The PDK used here is ASAP7 with modified .lib files: the timing, capacitance and power values were changed, while the .lef, .gds and wire RC files are unchanged. All results below are for the modified .lib, and differ from what the original PDK gives.

### config.mk
export PLATFORM = asap7
export DESIGN_NAME = msl_master_transmitter
export DESIGN_NICKNAME = d
export VERILOG_FILES = /design/src/rtl/msl_pkg.sv /design/src/rtl/msl_tick_gen.sv /design/src/rtl/msl_master_transmitter.sv
export SDC_FILE = /design/constraint.sdc
export NUM_CORES = 1
export LEC_CHECK = 0
export BC_NLDM_LIB_FILES = /design/modified/asap7sc7p5t_AO_RVT_FF_nldm_211120.lib /design/modified/asap7sc7p5t_INVBUF_RVT_FF_nldm_220122.lib /design/modified/asap7sc7p5t_OA_RVT_FF_nldm_211120.lib /design/modified/asap7sc7p5t_SIMPLE_RVT_FF_nldm_211120.lib /design/modified/asap7sc7p5t_SEQ_RVT_FF_nldm_220123.lib
export CAP_MARGIN = 20
export CORE_ASPECT_RATIO = 0.7
export CORE_MARGIN = 1
export CORE_UTILIZATION = 47
export CORNER = BC
export DETAILED_ROUTE_END_ITERATION = 16
export DONT_BUFFER_PORTS = 1
export PLACE_DENSITY = 0.71
export SLEW_MARGIN = 20
export SYNTH_ARGS = -nofsm -noshare
export SYNTH_HDL_FRONTEND = slang
export SYNTH_SLANG_ARGS = --single-unit
### constraint.sdc
# times in ps, capacitances in fF
create_clock -name i_clk -period 1181 [get_ports i_clk]
set_input_delay 177.15 -clock i_clk [delete_from_list [all_inputs] [get_ports i_clk]]
set_output_delay 177.15 -clock i_clk [all_outputs]
set_load 1 [all_outputs]
### src/rtl/msl_pkg.sv
// Shared MSL line encoding: FSM states and segment lengths in ticks.
// Used by both the master transmitter and the receiver side.
package msl_pkg;

    typedef enum logic [2:0] {
        ST_IDLE  = 3'd0,
        ST_START = 3'd1,
        ST_SYNC  = 3'd2,
        ST_DATA  = 3'd3,
        ST_STOP  = 3'd4,
        ST_GAP   = 3'd5
    } msl_state_e;

    // Segment tick counter width; the longest segment (GAP) must fit.
    localparam int unsigned SEG_CNT_W = 5;

    localparam int unsigned T_START = 10;
    localparam int unsigned T_SYNC  = 2;
    localparam int unsigned T_ONE   = 10;
    localparam int unsigned T_ZERO  = 4;
    localparam int unsigned T_STOP  = 10;
    localparam int unsigned T_GAP   = 25;

    // Length in ticks of the segment driven in a given state.
    function automatic logic [SEG_CNT_W-1:0] seg_ticks(input msl_state_e st, input logic bit_val);
        logic [SEG_CNT_W-1:0] len;
        case (st)
            ST_START: len = SEG_CNT_W'(T_START);
            ST_SYNC:  len = SEG_CNT_W'(T_SYNC);
            ST_DATA:  len = bit_val ? SEG_CNT_W'(T_ONE) : SEG_CNT_W'(T_ZERO);
            ST_STOP:  len = SEG_CNT_W'(T_STOP);
            ST_GAP:   len = SEG_CNT_W'(T_GAP);
            default:  len = SEG_CNT_W'(1);
        endcase
        return len;
    endfunction

endpackage

### src/rtl/msl_tick_gen.sv
// Segment time base: one-clock tick every P_DIV+1 clocks, restartable by i_clr.
module msl_tick_gen #(
    parameter int unsigned P_DIV = 49_999
) (
    input  logic i_clk,
    input  logic i_rst,
    input  logic i_clr,
    output logic o_tick
);
    localparam int unsigned CNT_W = $clog2(P_DIV + 2);

    logic [CNT_W-1:0] cnt_q;
    logic [CNT_W-1:0] cnt_nxt_c;

    // Next count value, wrapping at the terminal count.
    always_comb begin
        cnt_nxt_c = (cnt_q == CNT_W'(P_DIV)) ? '0 : cnt_q + CNT_W'(1);
    end

    // Counter plus registered tick, raised in the cycle the count sits at terminal.
    always_ff @(posedge i_clk) begin
        if (i_rst || i_clr) begin
            cnt_q  <= '0;
            o_tick <= (P_DIV == 0);
        end else begin
            cnt_q  <= cnt_nxt_c;
            o_tick <= (cnt_nxt_c == CNT_W'(P_DIV));
        end
    end

endmodule

### src/rtl/msl_master_transmitter.sv
// MSL master transmitter: START / SYNC / DATA / STOP / GAP frame on o_msl_sda.
// Optional build macro MSL_TX_PARITY_EN appends an even-parity DATA segment.
module msl_master_transmitter
    import msl_pkg::*;
#(
    parameter int unsigned P_DATA_WIDTH = 8,
    parameter int unsigned P_SYSTEM_CLK = 50_000_000,
    parameter int unsigned P_TICK_HZ    = 1000
) (
    input  logic                    i_clk,
    input  logic                    i_rst,
    input  logic [P_DATA_WIDTH-1:0] i_data,
    input  logic                    i_valid,
    output logic                    o_ready,
    output logic                    o_msl_sda,
    output logic                    o_busy,
    output logic                    o_done
);
    localparam int unsigned DIV = P_SYSTEM_CLK / P_TICK_HZ - 1;
`ifdef MSL_TX_PARITY_EN
    localparam int unsigned FRAME_BITS = P_DATA_WIDTH + 1;
`else
    localparam int unsigned FRAME_BITS = P_DATA_WIDTH;
`endif
    localparam int unsigned IDX_W = $clog2(P_DATA_WIDTH + 1);

    msl_state_e             state_q;
    logic [FRAME_BITS-1:0]  shift_q;
    logic [IDX_W-1:0]       bit_idx_q;
    logic [SEG_CNT_W-1:0]   seg_cnt_q;
    logic                   tick;
    logic                   accept_c;
    logic                   seg_end_c;

    assign accept_c = i_valid && o_ready;

    // Divider restarts on accept so every segment boundary is tick-aligned to it.
    msl_tick_gen #(
        .P_DIV (DIV)
    ) u_tick_gen (
        .i_clk  (i_clk),
        .i_rst  (i_rst),
        .i_clr  (accept_c),
        .o_tick (tick)
    );

    // Current segment finishes on this tick.
    always_comb begin
        seg_end_c = tick && (seg_cnt_q == seg_ticks(state_q, shift_q[FRAME_BITS-1]) - SEG_CNT_W'(1));
    end

    // Frame sequencer; the line level always changes at a segment boundary except into GAP.
    always_ff @(posedge i_clk) begin
        if (i_rst) begin
            state_q   <= ST_IDLE;
            shift_q   <= '0;
            bit_idx_q <= '0;
            seg_cnt_q <= '0;
            o_msl_sda <= 1'b1;
            o_ready   <= 1'b1;
            o_busy    <= 1'b0;
            o_done    <= 1'b0;
        end else begin
            o_done <= 1'b0;
            if (state_q == ST_IDLE) begin
                if (i_valid) begin
`ifdef MSL_TX_PARITY_EN
                    shift_q <= {i_data, ^i_data};
`else
                    shift_q <= i_data;
`endif
                    state_q   <= ST_START;
                    bit_idx_q <= '0;
                    seg_cnt_q <= '0;
                    o_msl_sda <= 1'b0;
                    o_ready   <= 1'b0;
                    o_busy    <= 1'b1;
                end
            end else if (tick) begin
                if (!seg_end_c) begin
                    seg_cnt_q <= seg_cnt_q + SEG_CNT_W'(1);
                end else begin
                    seg_cnt_q <= '0;
                    case (state_q)
                        ST_START: begin
                            state_q   <= ST_SYNC;
                            o_msl_sda <= 1'b1;
                        end
                        ST_SYNC: begin
                            state_q   <= ST_DATA;
                            o_msl_sda <= 1'b0;
                        end
                        ST_DATA: begin
                            o_msl_sda <= ~o_msl_sda;
                            if (bit_idx_q == IDX_W'(FRAME_BITS - 1)) begin
                                state_q <= ST_STOP;
                            end else begin
                                bit_idx_q <= bit_idx_q + IDX_W'(1);
                                shift_q   <= shift_q << 1;
                            end
                        end
                        ST_STOP: begin
                            state_q   <= ST_GAP;
                            o_msl_sda <= 1'b1;
                        end
                        ST_GAP: begin
                            state_q <= ST_IDLE;
                            o_ready <= 1'b1;
                            o_busy  <= 1'b0;
                            o_done  <= 1'b1;
                        end
                        default: begin
                            state_q <= ST_IDLE;
                            o_ready <= 1'b1;
                            o_busy  <= 1'b0;
                        end
                    endcase
                end
            end
        end
    end

endmodule

### asap7_excerpts/config.mk
# Some lines of asap7/config.mk
# The design's config.mk overrides what is set with ?=.
export DONT_USE_CELLS          = *x1p*_ASAP7* *xp*_ASAP7*
export DONT_USE_CELLS          += SDF* ICG*
export IO_PLACER_H             ?= M4
export IO_PLACER_V             ?= M5
export MIN_ROUTING_LAYER       ?= M2
export MIN_CLK_ROUTING_LAYER   ?= M4
export MAX_ROUTING_LAYER       ?= M7
### asap7_excerpts/tech.lef
# Some lines of asap7/lef/asap7_tech_1x_201209.lef
LAYER M1
  TYPE ROUTING ;
  DIRECTION VERTICAL ;
  PITCH 0.036 ;
  WIDTH 0.018 ;
END M1
LAYER M2
  TYPE ROUTING ;
  DIRECTION HORIZONTAL ;
  WIDTH 0.018 ;
  PITCH 0.045 0.036 ;
END M2
LAYER M3
  TYPE ROUTING ;
  DIRECTION VERTICAL ;
  PITCH 0.036 ;
  WIDTH 0.018 ;
END M3
LAYER M4
  TYPE ROUTING ;
  DIRECTION HORIZONTAL ;
  PITCH 0.048 ;
  WIDTH 0.024 ;
END M4
LAYER M5
  TYPE ROUTING ;
  DIRECTION VERTICAL ;
  PITCH 0.048 ;
  WIDTH 0.024 ;
END M5
LAYER M6
  TYPE ROUTING ;
  DIRECTION HORIZONTAL ;
  PITCH 0.064 ;
  WIDTH 0.032 ;
END M6
LAYER M7
  TYPE ROUTING ;
  DIRECTION VERTICAL ;
  PITCH 0.064 ;
  WIDTH 0.032 ;
  TYPE ROUTING ;
  DIRECTION VERTICAL ;
END M7
# Some lines of asap7/lef/asap7sc7p5t_28_R_1x_220121a.lef
SITE asap7sc7p5t
  CLASS CORE ;
  SIZE 0.054 BY 0.270 ;
END asap7sc7p5t
### asap7_excerpts/setRC.tcl
# Some lines of asap7/setRC.tcl
# Resistance in kohm and capacitance in fF, per um of wire. Final timing uses extracted values instead.
set_layer_rc -layer M2 -resistance 4.62311E-02 -capacitance 1.84542E-01
set_layer_rc -layer M3 -resistance 3.63251E-02 -capacitance 1.53955E-01
set_layer_rc -layer M4 -resistance 2.03083E-02 -capacitance 1.89434E-01
set_layer_rc -layer M5 -resistance 1.93005E-02 -capacitance 1.71593E-01
set_layer_rc -layer M6 -resistance 1.18619E-02 -capacitance 1.76146E-01
set_layer_rc -layer M7 -resistance 1.25311E-02 -capacitance 1.47030E-01
set_wire_rc -signal -resistance 3.23151E-02 -capacitance 1.73323E-01
set_wire_rc -clock -resistance 5.13971E-02 -capacitance 1.44549E-01
### asap7_excerpts/modified/cells.lib
/* modified .lib (not the original values) */
/* Excerpt of the modified library that the flow read. It holds, for a selection of cell families,
   the type with the most instances after synthesis (run 1). It also covers part of the worst setup
   path after layout (run 1). Some of that path's arcs have their delay table, with only the index
   points near the path's slews and loads. Of an arc's conditions, only those that set its delay on
   the path are kept. Further tables are examples, with their first few index points only. Units and
   nominal conditions, the same in each file, are given once. Other cells, attributes and tables are
   omitted. */
/* /design/modified/asap7sc7p5t_AO_RVT_FF_nldm_211120.lib (modified) */
library (asap7sc7p5t_AO_RVT_FF_nldm_211120) {
  delay_model : table_lookup;
  capacitive_load_unit (1,ff);
  leakage_power_unit : "1pW";
  time_unit : "1ps";
  voltage_unit : "1V";
  nom_voltage : 0.77;
  lu_table_template (delay_template_7x7_x1) {
    variable_1 : input_net_transition;
    variable_2 : total_output_net_capacitance;
  }
  cell (AO21x1_ASAP7_75t_R) {
    area : 0.08748;
    leakage_power () {
      value : 55.7703;
    }
    pin (Y) {
      direction : output;
      function : "(A1 * A2) + (B)";
      max_capacitance : 46.08;
    }
    pin (A1) {
      direction : input;
      capacitance : 0.76261;
    }
    pin (A2) {
      direction : input;
      capacitance : 0.780033;
    }
    pin (B) {
      direction : input;
      capacitance : 0.780389;
    }
  }
  cell (AO21x2_ASAP7_75t_R) {
    area : 0.10206;
    pin (Y) {
      direction : output;
      function : "(A1 * A2) + (B)";
      max_capacitance : 92.16;
      timing () {
        related_pin : "A2";
        timing_sense : positive_unate;
        timing_type : combinational;
        cell_fall (delay_template_7x7_x1) {
          index_1 ("20, 40, 80");
          index_2 ("23.04, 46.08");
          values ( \
            "55.6721, 86.4395", \
            "61.592, 92.3587", \
            "69.704, 100.51" \
          );
        }
      }
    }
    pin (A1) {
      direction : input;
      capacitance : 0.762151;
    }
    pin (A2) {
      direction : input;
      capacitance : 0.781736;
    }
    pin (B) {
      direction : input;
      capacitance : 0.782048;
    }
  }
}
/* /design/modified/asap7sc7p5t_INVBUF_RVT_FF_nldm_220122.lib (modified) */
library (asap7sc7p5t_INVBUF_RVT_FF_nldm_211120) {
  lu_table_template (delay_template_7x7_x1) {
    variable_1 : input_net_transition;
    variable_2 : total_output_net_capacitance;
  }
  cell (BUFx2_ASAP7_75t_R) {
    area : 0.0729;
    leakage_power () {
      value : 40.0102;
    }
    pin (Y) {
      direction : output;
      function : "A";
      max_capacitance : 92.16;
      timing () {
        related_pin : "A";
        timing_sense : positive_unate;
        timing_type : combinational;
        cell_rise (delay_template_7x7_x1) {
          index_1 ("5, 10, 20");
          index_2 ("1.44, 2.88");
          values ( \
            "19.8911, 23.476", \
            "22.2812, 25.8569", \
            "26.5169, 30.0703" \
          );
        }
      }
    }
    pin (A) {
      direction : input;
      capacitance : 0.82517;
    }
  }
  cell (INVx1_ASAP7_75t_R) {
    area : 0.04374;
    leakage_power () {
      value : 22.5052;
    }
    pin (Y) {
      direction : output;
      function : "!A";
      max_capacitance : 46.08;
      timing () {
        related_pin : "A";
        timing_sense : negative_unate;
        timing_type : combinational;
        cell_rise (delay_template_7x7_x1) {
          index_1 ("5, 10");
          index_2 ("0.72, 1.44, 2.88");
          values ( \
            "5.09658, 7.03448, 10.8292", \
            "6.54694, 8.68469, 12.4623" \
          );
        }
      }
    }
    pin (A) {
      direction : input;
      capacitance : 0.758925;
    }
  }
}
/* /design/modified/asap7sc7p5t_OA_RVT_FF_nldm_211120.lib (modified) */
library (asap7sc7p5t_OA_RVT_FF_nldm_211120) {
  lu_table_template (delay_template_7x7_x1) {
    variable_1 : input_net_transition;
    variable_2 : total_output_net_capacitance;
  }
  cell (OA211x2_ASAP7_75t_R) {
    area : 0.11664;
    pin (Y) {
      direction : output;
      function : "(A1 * B * C) + (A2 * B * C)";
      max_capacitance : 92.16;
      timing () {
        related_pin : "B";
        timing_sense : positive_unate;
        timing_type : combinational;
        when : "(A1 * A2 * C)";
        cell_fall (delay_template_7x7_x1) {
          index_1 ("5, 10, 20");
          index_2 ("1.44, 2.88, 5.76");
          values ( \
            "35.2878, 39.2607, 45.5716", \
            "37.4732, 41.4415, 47.7669", \
            "41.7894, 45.7634, 52.0913" \
          );
        }
      }
    }
    pin (A1) {
      direction : input;
      capacitance : 0.551989;
    }
    pin (A2) {
      direction : input;
      capacitance : 0.581827;
    }
    pin (B) {
      direction : input;
      capacitance : 0.445757;
    }
    pin (C) {
      direction : input;
      capacitance : 0.456206;
    }
  }
  cell (OA21x2_ASAP7_75t_R) {
    area : 0.10206;
    leakage_power () {
      value : 80.5072;
    }
    pin (Y) {
      direction : output;
      function : "(A1 * B) + (A2 * B)";
      max_capacitance : 92.16;
    }
    pin (A1) {
      direction : input;
      capacitance : 0.630724;
    }
    pin (A2) {
      direction : input;
      capacitance : 0.66146;
    }
    pin (B) {
      direction : input;
      capacitance : 0.649047;
    }
  }
}
/* /design/modified/asap7sc7p5t_SIMPLE_RVT_FF_nldm_211120.lib (modified) */
library (asap7sc7p5t_SIMPLE_RVT_FF_nldm_250407) {
  lu_table_template (delay_template_7x7) {
    variable_1 : input_net_transition;
    variable_2 : total_output_net_capacitance;
  }
  power_lut_template (power_template_7x7) {
    variable_1 : input_transition_time;
    variable_2 : total_output_net_capacitance;
  }
  cell (AND3x1_ASAP7_75t_R) {
    area : 0.08748;
    cell_leakage_power : 38.0446;
    leakage_power () {
      value : 38.0446;
    }
    pin (Y) {
      direction : output;
      function : "(A * B * C)";
      max_capacitance : 46.08;
      timing () {
        related_pin : "A";
        timing_sense : positive_unate;
        timing_type : combinational;
        cell_rise (delay_template_7x7) {
          index_1 ("5, 10, 20");
          index_2 ("0.72, 1.44");
          values ( \
            "26.4568, 30.7567", \
            "28.566, 32.8419", \
            "32.7469, 37.0453" \
          );
        }
      }
      internal_power () {
        related_pin : "C";
        rise_power (power_template_7x7) {
          index_1 ("5, 10, 20");
          index_2 ("0.72, 1.44, 2.88");
          values ( \
            "0.383852, 0.394277, 0.406856", \
            "0.372534, 0.382846, 0.395464", \
            "0.362032, 0.368778, 0.380018" \
          );
        }
      }
    }
    pin (A) {
      direction : input;
      capacitance : 0.803586;
    }
    pin (B) {
      direction : input;
      capacitance : 0.75331;
    }
    pin (C) {
      direction : input;
      capacitance : 0.793863;
    }
  }
  cell (NAND2x1_ASAP7_75t_R) {
    area : 0.08748;
    cell_leakage_power : 45.2741;
    leakage_power () {
      value : 45.2741;
    }
    pin (Y) {
      direction : output;
      function : "(!A) + (!B)";
      max_capacitance : 46.08;
      internal_power () {
        related_pin : "B";
        rise_power (power_template_7x7) {
          index_1 ("5, 10");
          index_2 ("0.72, 1.44, 2.88");
          values ( \
            "0.450646, 0.492702, 0.531182", \
            "0.411016, 0.447504, 0.489944" \
          );
        }
      }
    }
    pin (A) {
      direction : input;
      capacitance : 1.26241;
    }
    pin (B) {
      direction : input;
      capacitance : 1.26424;
    }
  }
  cell (NAND3x2_ASAP7_75t_R) {
    area : 0.2916;
    pin (Y) {
      direction : output;
      function : "(!A) + (!B) + (!C)";
      max_capacitance : 92.16;
      timing () {
        related_pin : "A";
        timing_sense : negative_unate;
        timing_type : combinational;
        cell_fall (delay_template_7x7) {
          index_1 ("40, 80, 160, 320");
          index_2 ("11.52, 23.04");
          values ( \
            "46.6971, 69.5552", \
            "58.3834, 87.7414", \
            "71.3882, 110.132", \
            "83.2422, 134.728" \
          );
        }
      }
    }
    pin (A) {
      direction : input;
      capacitance : 3.38259;
    }
    pin (B) {
      direction : input;
      capacitance : 3.3005;
    }
    pin (C) {
      direction : input;
      capacitance : 3.06224;
    }
  }
  cell (NOR2x1_ASAP7_75t_R) {
    area : 0.08748;
    cell_leakage_power : 27.5237;
    leakage_power () {
      value : 27.5237;
    }
    pin (Y) {
      direction : output;
      function : "(!A * !B)";
      max_capacitance : 46.08;
      timing () {
        related_pin : "A";
        timing_sense : negative_unate;
        timing_type : combinational;
        cell_rise (delay_template_7x7) {
          index_1 ("5, 10");
          index_2 ("0.72, 1.44");
          values ( \
            "11.6695, 14.9185", \
            "13.7656, 17.1183" \
          );
        }
      }
    }
    pin (A) {
      direction : input;
      capacitance : 1.38359;
    }
    pin (B) {
      direction : input;
      capacitance : 1.40232;
    }
  }
  cell (OR4x1_ASAP7_75t_R) {
    area : 0.10206;
    cell_leakage_power : 47.1202;
    leakage_power () {
      value : 47.1202;
    }
    pin (Y) {
      direction : output;
      function : "(A) + (B) + (C) + (D)";
      max_capacitance : 46.08;
      timing () {
        related_pin : "A";
        timing_sense : positive_unate;
        timing_type : combinational;
        cell_rise (delay_template_7x7) {
          index_1 ("5, 10");
          index_2 ("0.72, 1.44");
          values ( \
            "10.7739, 12.9985", \
            "12.3133, 14.5406" \
          );
        }
      }
    }
    pin (A) {
      direction : input;
      capacitance : 0.775177;
    }
    pin (B) {
      direction : input;
      capacitance : 0.724101;
    }
    pin (C) {
      direction : input;
      capacitance : 0.722554;
    }
    pin (D) {
      direction : input;
      capacitance : 0.743923;
    }
  }
  cell (XOR2x2_ASAP7_75t_R) {
    area : 0.16038;
    cell_leakage_power : 85.1688;
    leakage_power () {
      value : 85.1688;
    }
    pin (Y) {
      direction : output;
      function : "(A * !B) + (!A * B)";
      max_capacitance : 92.16;
      timing () {
        related_pin : "A";
        timing_sense : non_unate;
        timing_type : combinational;
        cell_rise (delay_template_7x7) {
          index_1 ("5, 10");
          index_2 ("1.44, 2.88, 5.76");
          values ( \
            "38.4923, 42.8002, 50.1337", \
            "40.9374, 45.2522, 52.5841" \
          );
        }
      }
    }
    pin (A) {
      direction : input;
      capacitance : 1.1452;
    }
    pin (B) {
      direction : input;
      capacitance : 1.244;
    }
  }
}
/* /design/modified/asap7sc7p5t_SEQ_RVT_FF_nldm_220123.lib (modified) */
library (asap7sc7p5t_SEQ_RVT_FF_nldm_220123) {
  lu_table_template (delay_template_7x7) {
    variable_1 : input_net_transition;
    variable_2 : total_output_net_capacitance;
  }
  power_lut_template (passive_power_template_7x1) {
    variable_1 : input_transition_time;
  }
  cell (DFFHQNx1_ASAP7_75t_R) {
    area : 0.2916;
    leakage_power () {
      value : 88.9118;
    }
    pin (QN) {
      direction : output;
      function : "IQN";
      max_capacitance : 46.08;
      timing () {
        related_pin : "CLK";
        timing_sense : non_unate;
        timing_type : rising_edge;
        cell_rise (delay_template_7x7) {
          index_1 ("40, 80");
          index_2 ("11.52, 23.04");
          values ( \
            "123.745, 173.615", \
            "131.644, 181.533" \
          );
        }
      }
    }
    pin (CLK) {
      direction : input;
      capacitance : 0.689053;
      internal_power () {
        when : "(!D * !QN)";
        fall_power (passive_power_template_7x1) {
          index_1 ("5, 10");
          values ( \
            "1.1752, 1.16571" \
          );
        }
      }
    }
    pin (D) {
      direction : input;
      capacitance : 0.820182;
    }
    ff (IQN,IQNN) {
      clocked_on : "CLK";
      next_state : "!D";
    }
  }
}
# results with the modified .lib
The excerpt's cells in the synthesized netlist (run 1)
Instances and area
  DFFHQNx1: count 41, area of all instances 11.956 um^2
  AND3x1: count 25, area of all instances 2.187 um^2
  INVx1: count 19, area of all instances 0.831 um^2
  NAND2x1: count 15, area of all instances 1.312 um^2
  AO21x1: count 14, area of all instances 1.225 um^2
  NOR2x1: count 14, area of all instances 1.225 um^2
  OR4x1: count 9, area of all instances 0.919 um^2
  OA21x2: count 8, area of all instances 0.816 um^2
  OA211x2: count 7, area of all instances 0.816 um^2
  XOR2x2: count 6, area of all instances 0.962 um^2
  BUFx2: count 5, area of all instances 0.364 um^2
  NAND3x2: count 1, area of all instances 0.292 um^2
  AO21x2: count 1, area of all instances 0.102 um^2
  types not in the excerpt (21): count 72, area of all instances 8.500 um^2
  total: count 237, area of all instances 31.507 um^2

Worst setup path after layout (run 1), arc by arc
With extracted wires. A load is pins plus wire; the timer also models wire resistance, so a delay can differ from the table's value at that load.
Launch
  kind: flip-flop to flip-flop
  clock arrival at the launching flip-flop: 74.7 ps
Arc by arc
  DFFHQNx1: pins CLK -> QN, transitions rise -> rise, wire delay to the input 0.0 ps, input transition 60.8 ps, output load 11.82 fF, cell delay 128.7 ps
  NAND3x2: pins A -> Y, transitions rise -> fall, wire delay to the input 0.8 ps, input transition 129.3 ps, output load 22.29 fF, cell delay 98.1 ps
  AO21x1: pins A1 -> Y, transitions fall -> fall, wire delay to the input 0.6 ps, input transition 155.1 ps, output load 0.60 fF, cell delay 42.3 ps
  OA211x2: pins B -> Y, transitions fall -> fall, wire delay to the input 0.0 ps, input transition 11.1 ps, output load 0.57 fF, cell delay 35.6 ps
  OA211x2: pins B -> Y, transitions fall -> fall, wire delay to the input 0.0 ps, input transition 12.4 ps, output load 4.20 fF, cell delay 45.1 ps
  AO21x2: pins A2 -> Y, transitions fall -> fall, wire delay to the input 0.6 ps, input transition 25.8 ps, output load 26.35 fF, cell delay 56.9 ps
  NAND2x2: pins A -> Y, transitions fall -> rise, wire delay to the input 8.6 ps, input transition 91.9 ps, output load 11.69 fF, cell delay 87.7 ps
  OA211x2: pins A1 -> Y, transitions rise -> rise, wire delay to the input 1.6 ps, input transition 106.9 ps, output load 0.87 fF, cell delay 48.7 ps
At the end point
  data arrival time: 630.1 ps
  required time: 1246.7 ps
  slack: 616.6 ps

# results with the modified .lib
==> results.json, run 1 <==
{
  "cts_buffer_depth": 2,
  "fp.dieW_um": 11.8,
  "die_y_um": 8.85,
  "synthesis.instances": 237,
  "peakVddDrop_mv": 1.18,
  "path_class": "reg2reg",
  "seq_area_frac_synth_pct": 37.9,
  "ys_async_sr_fraction_pct": 0,
  "path_cells": "NAND3x2 > AO21x1 > OA211x2 > OA211x2 > AO21x2 > NAND2x2 > OA211x2",
  "p_leak_uw": 0.0115,
  "yosysUniqueCellTypes": 34,
  "r2r_setup_slack_ps": 617,
  "worstHoldStart": "shift_q[5]$_SDFFE_PP0P_",
  "dp_hpwl_um": 363,
  "yosys_warnings": 1,
  "timing.final.crit_share_pct": 47.8,
  "antenna_left": 0,
  "cpPeakStageDelay_ps": 129,
  "synth_seq_cells": 41,
  "grt.total_usage_pct": 5.95,
  "grt_pass1_vias": 1810,
  "r2r_start": "state_q[0]$_SDFFE_PP0P_",
  "routed_via_density": 7.24,
  "status": "completed",
  "fmax_mhz": 1770,
  "drc": 0,
  "min_to": "shift_q[5]$_SDFFE_PP0P_",
  "worst_path_max_delay_cell": "DFFHQNx1",
  "routedWlPerCell_um": 1.73,
  "cp_data_arrival_time_ps": 630,
  "io_buffers": 0,
  "yosys-top-cells-count": "DFFHQNx1, AND3x1, INVx1, NAND2x1",
  "crit_top_cell": "OA211x2",
  "ctsHoldBuffers": 0,
  "drt_iter0_drc": 65,
  "p_total_uw": 157,
  "synth_area_per_cell_um2": 0.133,
  "final_core_util_pct": 50.0,
  "worstMarginPinSlew_ps": 195,
  "yosysMostFrequentCell": "DFFHQNx1",
  "gp_congestion": 0.541,
  "syn_area_um2": 31.5,
  "synth_fp_nets": 248,
  "num_vias": 2064,
  "cp.required_ps": 1247,
  "htreeDepth": 2,
  "core_um2": 65.6,
  "path_max_fanout": 21,
  "end_kind": "register",
  "ios": 15,
  "clkLatencyLatePin_ps": 75,
  "worst_setup_path_start_kind": "register",
  "period_needed_ps": 564,
  "slew_violations": 0,
  "fin_setup_tns_ps": 0,
  "synth_area_leaders": "DFFHQNx1, AND3x1, AOI211x1",
  "power_density_nw_per_um2": 4780,
  "yosysTopAreaCell": "DFFHQNx1",
  "seq_area_um2": 12.0,
  "hold_depth": 1,
  "path_clk_slew_ps": 61,
  "dieArea_um2": 104,
  "drive_above_1_share_pct": 23.4,
  "layout.nets": 245,
  "n_antenna_cell": 0,
  "min_path_type": "reg2reg",
  "routed_wl_um": 493,
  "multiInputGateArea_um2": 17.7,
  "area_growth_pct": 4.07,
  "cts.sinks": 41,
  "clock-skew-final_ps": 8.53,
  "reg2reg_depth": 7,
  "cts_made_buffers": 5,
  "cts-resized-gates": 0,
  "firstDrtPassIters": 4,
  "cts_setup_buffers": 0,
  "hold_viol": 0,
  "start_util_pct": 48.0,
  "cts_tree": "done",
  "setup_viol": 0,
  "grt_pass1_wl_um": 804,
  "synth_ff_type": "DFFHQNx1",
  "grt-ovfl-total": 0,
  "rows": 25,
  "r2r_end": "bit_idx_q[3]$_SDFFE_PP0P_",
  "critical_path.startpoint": "state_q[0]$_SDFFE_PP0P_",
  "grt_max_degree": 22,
  "fin_area_um2": 32.8,
  "rsz0062_at_grt": "false",
  "root_buffer": "BUFx2",
  "maxSlewHeadroom_pct": 39.0,
  "synth_top_area_share_pct": 37.9,
  "nFillCells": 320,
  "drv_cap": 0,
  "post_dp_cell_area_um2": 31.9
}
layout make-up:
type	count	area share [%]
well taps	50	4.45
clock buffers	5	1.11
multi-input cells	167	53.9
clock inverters	3	1.51
inverters	19	2.53
flip-flops and latches	41	36.5
through the flow:
step	worst slack [ps]	hold slack, ps	instances
after floorplan	777	63.8	237
after global routing	608	68.1	285
after detailed placement	629	64.7	277
after global placement	636	65.3	277
after CTS	623	67.1	285
final	617	66.2	285
logic make-up after synthesis:
group	after synthesis	share of synthesized area [%]
AO/OA/AOI/OAI	56	21.0
XOR/XNOR	6	3.05
buffers and inverters	29	5.92
flip-flops	41	37.9
AND/OR/NAND/NOR	105	32.1
critical path, delay by kind of cell (launching register included):
| family | cells | cell delay [ps] |
|---|---|---|
| and+or+nand+nor | 2 | 186 |
| AOI/OAI and AO/OA | 5 | 228 |
| DFF | 1 | 129 |
worst max-delay path by stage:
stage,end,slack [ps],cells past startpoint
after floorplan,o_msl_sda$_SDFFE_PP1P_,777,8
after global placement,bit_idx_q[3]$_SDFFE_PP0P_,636,7
after detailed placement,bit_idx_q[3]$_SDFFE_PP0P_,629,7
after CTS,bit_idx_q[3]$_SDFFE_PP0P_,623,7
after global routing,bit_idx_q[3]$_SDFFE_PP0P_,608,7
final,bit_idx_q[3]$_SDFFE_PP0P_,617,7
report_power, final:
part           leakage [µW]  switching [µW]  internal, µW
sequential          0.00393            3.53          91.4
combinational       0.00733            12.9          13.5
clock              0.000255            24.5          10.8
cell usage in the layout (no fill, tap or decap), types with 9 or more instances in the layout:
cell and instances:
AND2x2 13, AND3x1 25, AO21x1 14, DFFHQNx1 41, INVx1 19, NAND2x1 15, NOR2x1 14, OR4x1 9
registers in the layout, summed over array words and instances (netlist names), 3 cells and up:
name              count
bit_idx_q             4
state_q               3
u_tick_gen.cnt_q     16
shift_q               8
seg_cnt_q             5
per-layer routing:
metal | vias to the layer above | wire [µm] | GRT usage, %
M1 | 831 | - | -
M3 | 126 | 201 | 9.36
M5 | 0 | 19 | 2.20
M4 | 21 | 49 | 2.22
M7 | - | 0 | 0
M6 | 0 | 0 | 0
M2 | 1086 | 222 | 15.6
Note: power is estimated with default switching activity, not from simulation.
==> inputs of run 2 (changes only) <==
Settings changed: PLACE_DENSITY 0.71 to 0.74.
Clock period 1181 ps to 500 ps, I/O delays scaled along.
# results with the modified .lib
==> results.json, run 2 (synthesis gave the netlist of run 1 again) <==
{
  "status": "completed",
  "core_um2": 65.6,
  "drt_iter0_drc": 54,
  "fmax_mhz": 2150,
  "path_cells": "BUFx3 > NAND3x2 > AO21x1 > OA211x2 > OA211x2 > AO21x2 > NAND2x2 > OA211x2",
  "post_dp_cell_area_um2": 32.3,
  "cts_tree": "done",
  "worst_setup_path_start_kind": "register",
  "p_switching_uw": 99.1,
  "pwr-share-comb_pct": 17.4,
  "antenna_left": 0,
  "cellInternalPower_uw": 273,
  "slew_violations": 0,
  "firstDrtPassIters": 2,
  "htreeDepth": 2,
  "io_buffers": 0,
  "dieArea_um2": 104,
  "layout.nets": 252,
  "timing.final.crit_share_pct": 93.1,
  "dp_hpwl_um": 369,
  "pwr-share-seq_pct": 60.0,
  "grt_pass1_vias": 1848,
  "drc": 0,
  "gp_congestion": 0.560,
  "cp_data_arrival_time_ps": 525,
  "reg_top3": "u_tick_gen.cnt_q: 16 flops, shift_q: 8 flops, seg_cnt_q: 5 flops",
  "timing.critical_path.buf_inv": 1,
  "area_growth_pct": 5.88,
  "path_class": "reg2reg",
  "peakVddDrop_mv": 2.75,
  "start_util_pct": 48.0,
  "final_core_util_pct": 50.8,
  "ctsHoldBuffers": 3,
  "min_path_type": "in2reg",
  "ios": 15,
  "largest_reg_flops": 16,
  "cp.required_ps": 560,
  "clock-skew-final_ps": 7.90,
  "num_vias": 2085,
  "worst_path_max_delay_cell": "DFFHQNx1",
  "final_common_cell": "DFFHQNx1",
  "routed_wl_um": 517,
  "grt-ovfl-total": 0,
  "period_needed_ps": 465,
  "path_clk_slew_ps": 60,
  "cts_buffer_depth": 2,
  "final_cell_mix": "DFFHQNx1, AND3x1, INVx1",
  "maxSlewHeadroom_pct": 62.1,
  "root_buffer": "BUFx2",
  "rows": 25,
  "cts_setup_buffers": 0,
  "drv_cap": 0,
  "cts-resized-gates": 0,
  "hold_viol": 0,
  "end_kind": "register",
  "rsz0062_at_grt": "false",
  "fin_area_um2": 33.4,
  "cpPeakStageDelay_ps": 104,
  "drive_above_1_share_pct": 25.6,
  "routedWlPerCell_um": 1.77,
  "grt_pass1_wl_um": 845,
  "power.clock.fraction_pct": 22.6,
  "worstMarginPinSlew_ps": 121,
  "p_leak_uw": 0.0118,
  "n_antenna_cell": 0,
  "clkLatencyLatePin_ps": 75,
  "cts_made_buffers": 5,
  "nFillCells": 345,
  "fp.dieW_um": 11.8,
  "routed_via_density": 7.14,
  "grt_max_degree": 18,
  "p_sw_share_pct": 26.6,
  "crit_top_cell": "OA211x2",
  "grt.total_usage_pct": 6.36,
  "die_y_um": 8.85,
  "cts.sinks": 41,
  "crit_family": "compound AO/OA/AOI/OAI gates",
  "path_max_fanout": 15,
  "fin_setup_tns_ps": 0,
  "max_flop_register": "u_tick_gen.cnt_q",
  "setup_viol": 0,
  "power_density_nw_per_um2": 11200
}
==> run 2: worst paths after layout <==
check / slack [ps] / startpoint / endpoint / cells past startpoint
max: 35 / state_q[0]$_SDFFE_PP0P_ / bit_idx_q[3]$_SDFFE_PP0P_ / 8
min: 6 / i_data[0] / shift_q[0]$_SDFFE_PP0P_ / 2
max reg2reg: 35 / state_q[0]$_SDFFE_PP0P_ / bit_idx_q[3]$_SDFFE_PP0P_ / 8
min reg2reg: 68 / shift_q[5]$_SDFFE_PP0P_ / shift_q[5]$_SDFFE_PP0P_ / 1
==> run 2: metal layers <==
layer	GRT usage, %	wire [µm]	up-vias	part of all wire [%]
M1	-	-	845	-
M7	0	0	-	0
M2	17.4	247	1124	48
M5	1.84	17	0	3.3
M6	0	0	0	0
M3	10.3	206	99	40
M4	1.68	46	17	8.9
==> run 2: metrics by stage <==
| step | hold WS (ps) | total power (µW) | std cells | setup WS [ps] |
|---|---|---|---|---|
| 4_1_cts | 6.27 | 374 | 292 | 37.8 |
| 2_1_floorplan | 63.8 | 290 | 237 | 96.0 |
| 3_5_place_dp | 64.9 | 291 | 281 | 48.0 |
| 3_3_place_gp | 65.3 | 291 | 281 | 49.5 |
| 5_1_grt | 5.15 | 380 | 292 | 24.3 |
| 6_report | 6.23 | 373 | 292 | 34.5 |
==> run 2: power by group through the flow <==
stage	Combinational (µW)	Sequential, µW	Clock [µW]
finish	65.0	223	84.1
global route	67.5	225	88.3
CTS	65.0	224	85.2
detailed placement	63.2	228	0
global placement	63.2	228	0
floorplan	64.0	226	0
==> run 2: final cells by class <==
| cell class | instances | area [µm²] | share of cell area, % |
|---|---|---|---|
| inverter | 19 | 0.831 | 2.49 |
| sequential | 41 | 12.0 | 35.8 |
| clock buffer | 5 | 0.365 | 1.09 |
| tap | 50 | 1.46 | 4.37 |
| multi-input combinational | 167 | 17.7 | 53.0 |
| clock inverter | 3 | 0.496 | 1.49 |
| timing repair buffer | 7 | 0.569 | 1.70 |
==> inputs of run 3 (changes only) <==
Settings changed: ABC_AREA from default to 1, SLEW_MARGIN 20 to default.
# results with the modified .lib
==> results.json, run 3 <==
{
  "worst_setup_path_start_kind": "register",
  "syn_area_um2": 36.2,
  "grt-ovfl-total": 0,
  "routed_via_density": 6.95,
  "timing.critical_path.buf_inv": 3,
  "worstHoldStart": "i_data[0]",
  "worstMarginPinSlew_ps": 141,
  "pwr-share-comb_pct": 45.2,
  "status": "completed",
  "synth_top_area_share_pct": 33.0,
  "largest_reg_flops": 16,
  "grt.total_usage_pct": 6.71,
  "hold_viol": 0,
  "seq_area_um2": 12.0,
  "drv_cap": 0,
  "worst_path_max_delay_cell": "DFFHQNx1",
  "ios": 15,
  "nFillCells": 364,
  "cts.sinks": 41,
  "firstDrtPassIters": 4,
  "post_dp_cell_area_um2": 36.9,
  "cts_tree": "done",
  "yosys-top-cells-count": "INVx1, DFFHQNx1, AO21x1, OR4x1, AOI21x1",
  "end_kind": "register",
  "maxSlewHeadroom_pct": 55.8,
  "cts-resized-gates": 0,
  "die_y_um": 9.34,
  "root_buffer": "BUFx2",
  "io_buffers": 0,
  "routed-wl-m3_um": 252,
  "synth_area_leaders": "DFFHQNx1, AOI21x1, OR4x1",
  "top_layer": "M5",
  "path_cells": "INVx1 > OA21x2 > INVx1 > AOI21x1 > INVx1 > AOI21x1 > AOI21x1 > NOR2x2 > AO21x1 > AOI21x1",
  "n_antenna_cell": 0,
  "fp.dieW_um": 12.5,
  "cp_data_arrival_time_ps": 524,
  "gp_congestion": 0.595,
  "ys_async_sr_fraction_pct": 0,
  "fin_setup_tns_ps": 0,
  "area_growth_pct": 4.11,
  "crit_top_cell": "AOI21x1",
  "synth_seq_cells": 41,
  "wl_m4_um": 58,
  "power_density_nw_per_um2": 16800,
  "core_um2": 73.2,
  "fmax_mhz": 2140,
  "power.clock.fraction_pct": 12.6,
  "timing.final.crit_share_pct": 93.7,
  "crit_family": "compound AO/OA/AOI/OAI gates",
  "max_flop_register": "u_tick_gen.cnt_q",
  "drc": 0,
  "routedWlPerCell_um": 1.65,
  "min_path_type": "in2reg",
  "num_vias": 2536,
  "pwr-share-seq_pct": 42.3,
  "yosysMostFrequentCell": "INVx1",
  "yosysTopAreaCell": "DFFHQNx1",
  "dieArea_um2": 117,
  "critical_path.startpoint": "state_q[2]$_SDFFE_PP0P_",
  "drt_iter0_drc": 72,
  "cts_buffer_depth": 2,
  "rows": 26,
  "p_sw_share_pct": 38.6,
  "cp.required_ps": 555,
  "drive_above_1_share_pct": 16.6,
  "final_common_cell": "INVx1",
  "dp_hpwl_um": 460,
  "cts_made_buffers": 5,
  "cellInternalPower_uw": 389,
  "yosysUniqueCellTypes": 28,
  "clkLatencyLatePin_ps": 73,
  "p_leak_uw": 0.0145,
  "peakVddDrop_mv": 3.50,
  "seq_area_frac_synth_pct": 33.0,
  "r2r_start": "state_q[2]$_SDFFE_PP0P_",
  "layout.nets": 323,
  "reg_top3": "u_tick_gen.cnt_q: 16 flops, shift_q: 8 flops, seg_cnt_q: 5 flops",
  "clock-skew-final_ps": 6.14,
  "synthesis.instances": 313,
  "r2r_setup_slack_ps": 32,
  "start_util_pct": 49.5,
  "slew_violations": 0,
  "fin_area_um2": 37.7,
  "synth_fp_nets": 324,
  "path_clk_slew_ps": 53,
  "setup_viol": 0,
  "cpPeakStageDelay_ps": 102,
  "final_cell_mix": "INVx1, DFFHQNx1, AO21x1",
  "path_class": "reg2reg",
  "routed_wl_um": 604,
  "grt_pass1_wl_um": 1020,
  "grt_max_degree": 19,
  "p_switching_uw": 245,
  "synth_ff_type": "DFFHQNx1",
  "yosys_warnings": 1,
  "wl_m2_um": 282,
  "htreeDepth": 2,
  "period_needed_ps": 468,
  "multiInputGateArea_um2": 20.6,
  "antenna_left": 0,
  "path_max_fanout": 18,
  "synth_area_per_cell_um2": 0.116,
  "grt_pass1_vias": 2305,
  "rsz0062_at_grt": "false"
}
-- run 3: cell count changes after synthesis, sizes merged, moves of 5 or more --
| cell | before | now |
|---|---|---|
| INV | 19 | 59 |
| AND3 | 27 | 6 |
| AOI21 | 7 | 28 |
| OR4 | 9 | 30 |
| AO21 | 15 | 31 |
| OR2 | 4 | 17 |
| OAI21 | 6 | 16 |
| AOI211 | 8 | 1 |
| NAND2 | 18 | 25 |
| OA211 | 7 | 0 |
| AND2 | 13 | 8 |
-- run 3: per-stage QoR --
step	utilization [%]	std cells	hold WS (ps)	worst slack (ps)	power [µW]
floorplan	-	313	68.6	115	552
global placement	50.5	356	69.1	50.7	558
detailed placement	50.5	356	69.2	49.7	558
CTS	51.5	365	1.79	38.1	634
global route	51.5	365	0.572	17.4	650
finish	51.5	365	1.78	31.7	635
-- run 3: kinds of logic after synthesis --
kind of cell / Yosys count / synth area share (%)
compound gates: 83 / 24.6
flops: 41 / 33.0
xor+xnor: 7 / 3.10
simple gates: 111 / 29.2
buf+inv: 71 / 10.0
-- run 3: final cells by class --
type | count | area share, %
Clock buffer | 6 | 1.43
Sequential cell | 41 | 31.7
Timing Repair Buffer | 4 | 0.890
Multi-Input combinational cell | 201 | 54.7
Tap cell | 52 | 4.02
Clock inverter | 2 | 0.348
Inverter | 59 | 6.89
-- run 3: final timing paths --
| kind | to | cells past startpoint |
|---|---|---|
| setup / recovery | bit_idx_q[3]$_SDFFE_PP0P_ | 10 |
| hold / removal | shift_q[0]$_SDFFE_PP0P_ | 2 |
| setup reg to reg | bit_idx_q[3]$_SDFFE_PP0P_ | 10 |
| hold reg to reg | shift_q[7]$_SDFFE_PP0P_ | 2 |
-- run 3: metal layers --
| layer | up-vias | global-route usage, % |
|---|---|---|
| M7 | - | 0 |
| M6 | 0 | 0 |
| M5 | 0 | 1.26 |
| M4 | 17 | 1.89 |
| M3 | 155 | 11.0 |
| M2 | 1327 | 18.7 |
| M1 | 1037 | - |
-- run 3: what timing repair did --
action                                 in CTS  in global routing
hold buffers                                1                  0
setup buffers                               0                  0
endpoints found under the hold margin      16                  0
-- run 3: power groups by stage --
stage	Sequential [µW]	Clock [µW]	Combinational (µW)
after floorplan	271	0	281
after global placement	275	0	283
after detailed placement	275	0	283
after CTS	268	80.1	286
after global routing	270	83.2	297
final	268	79.6	287
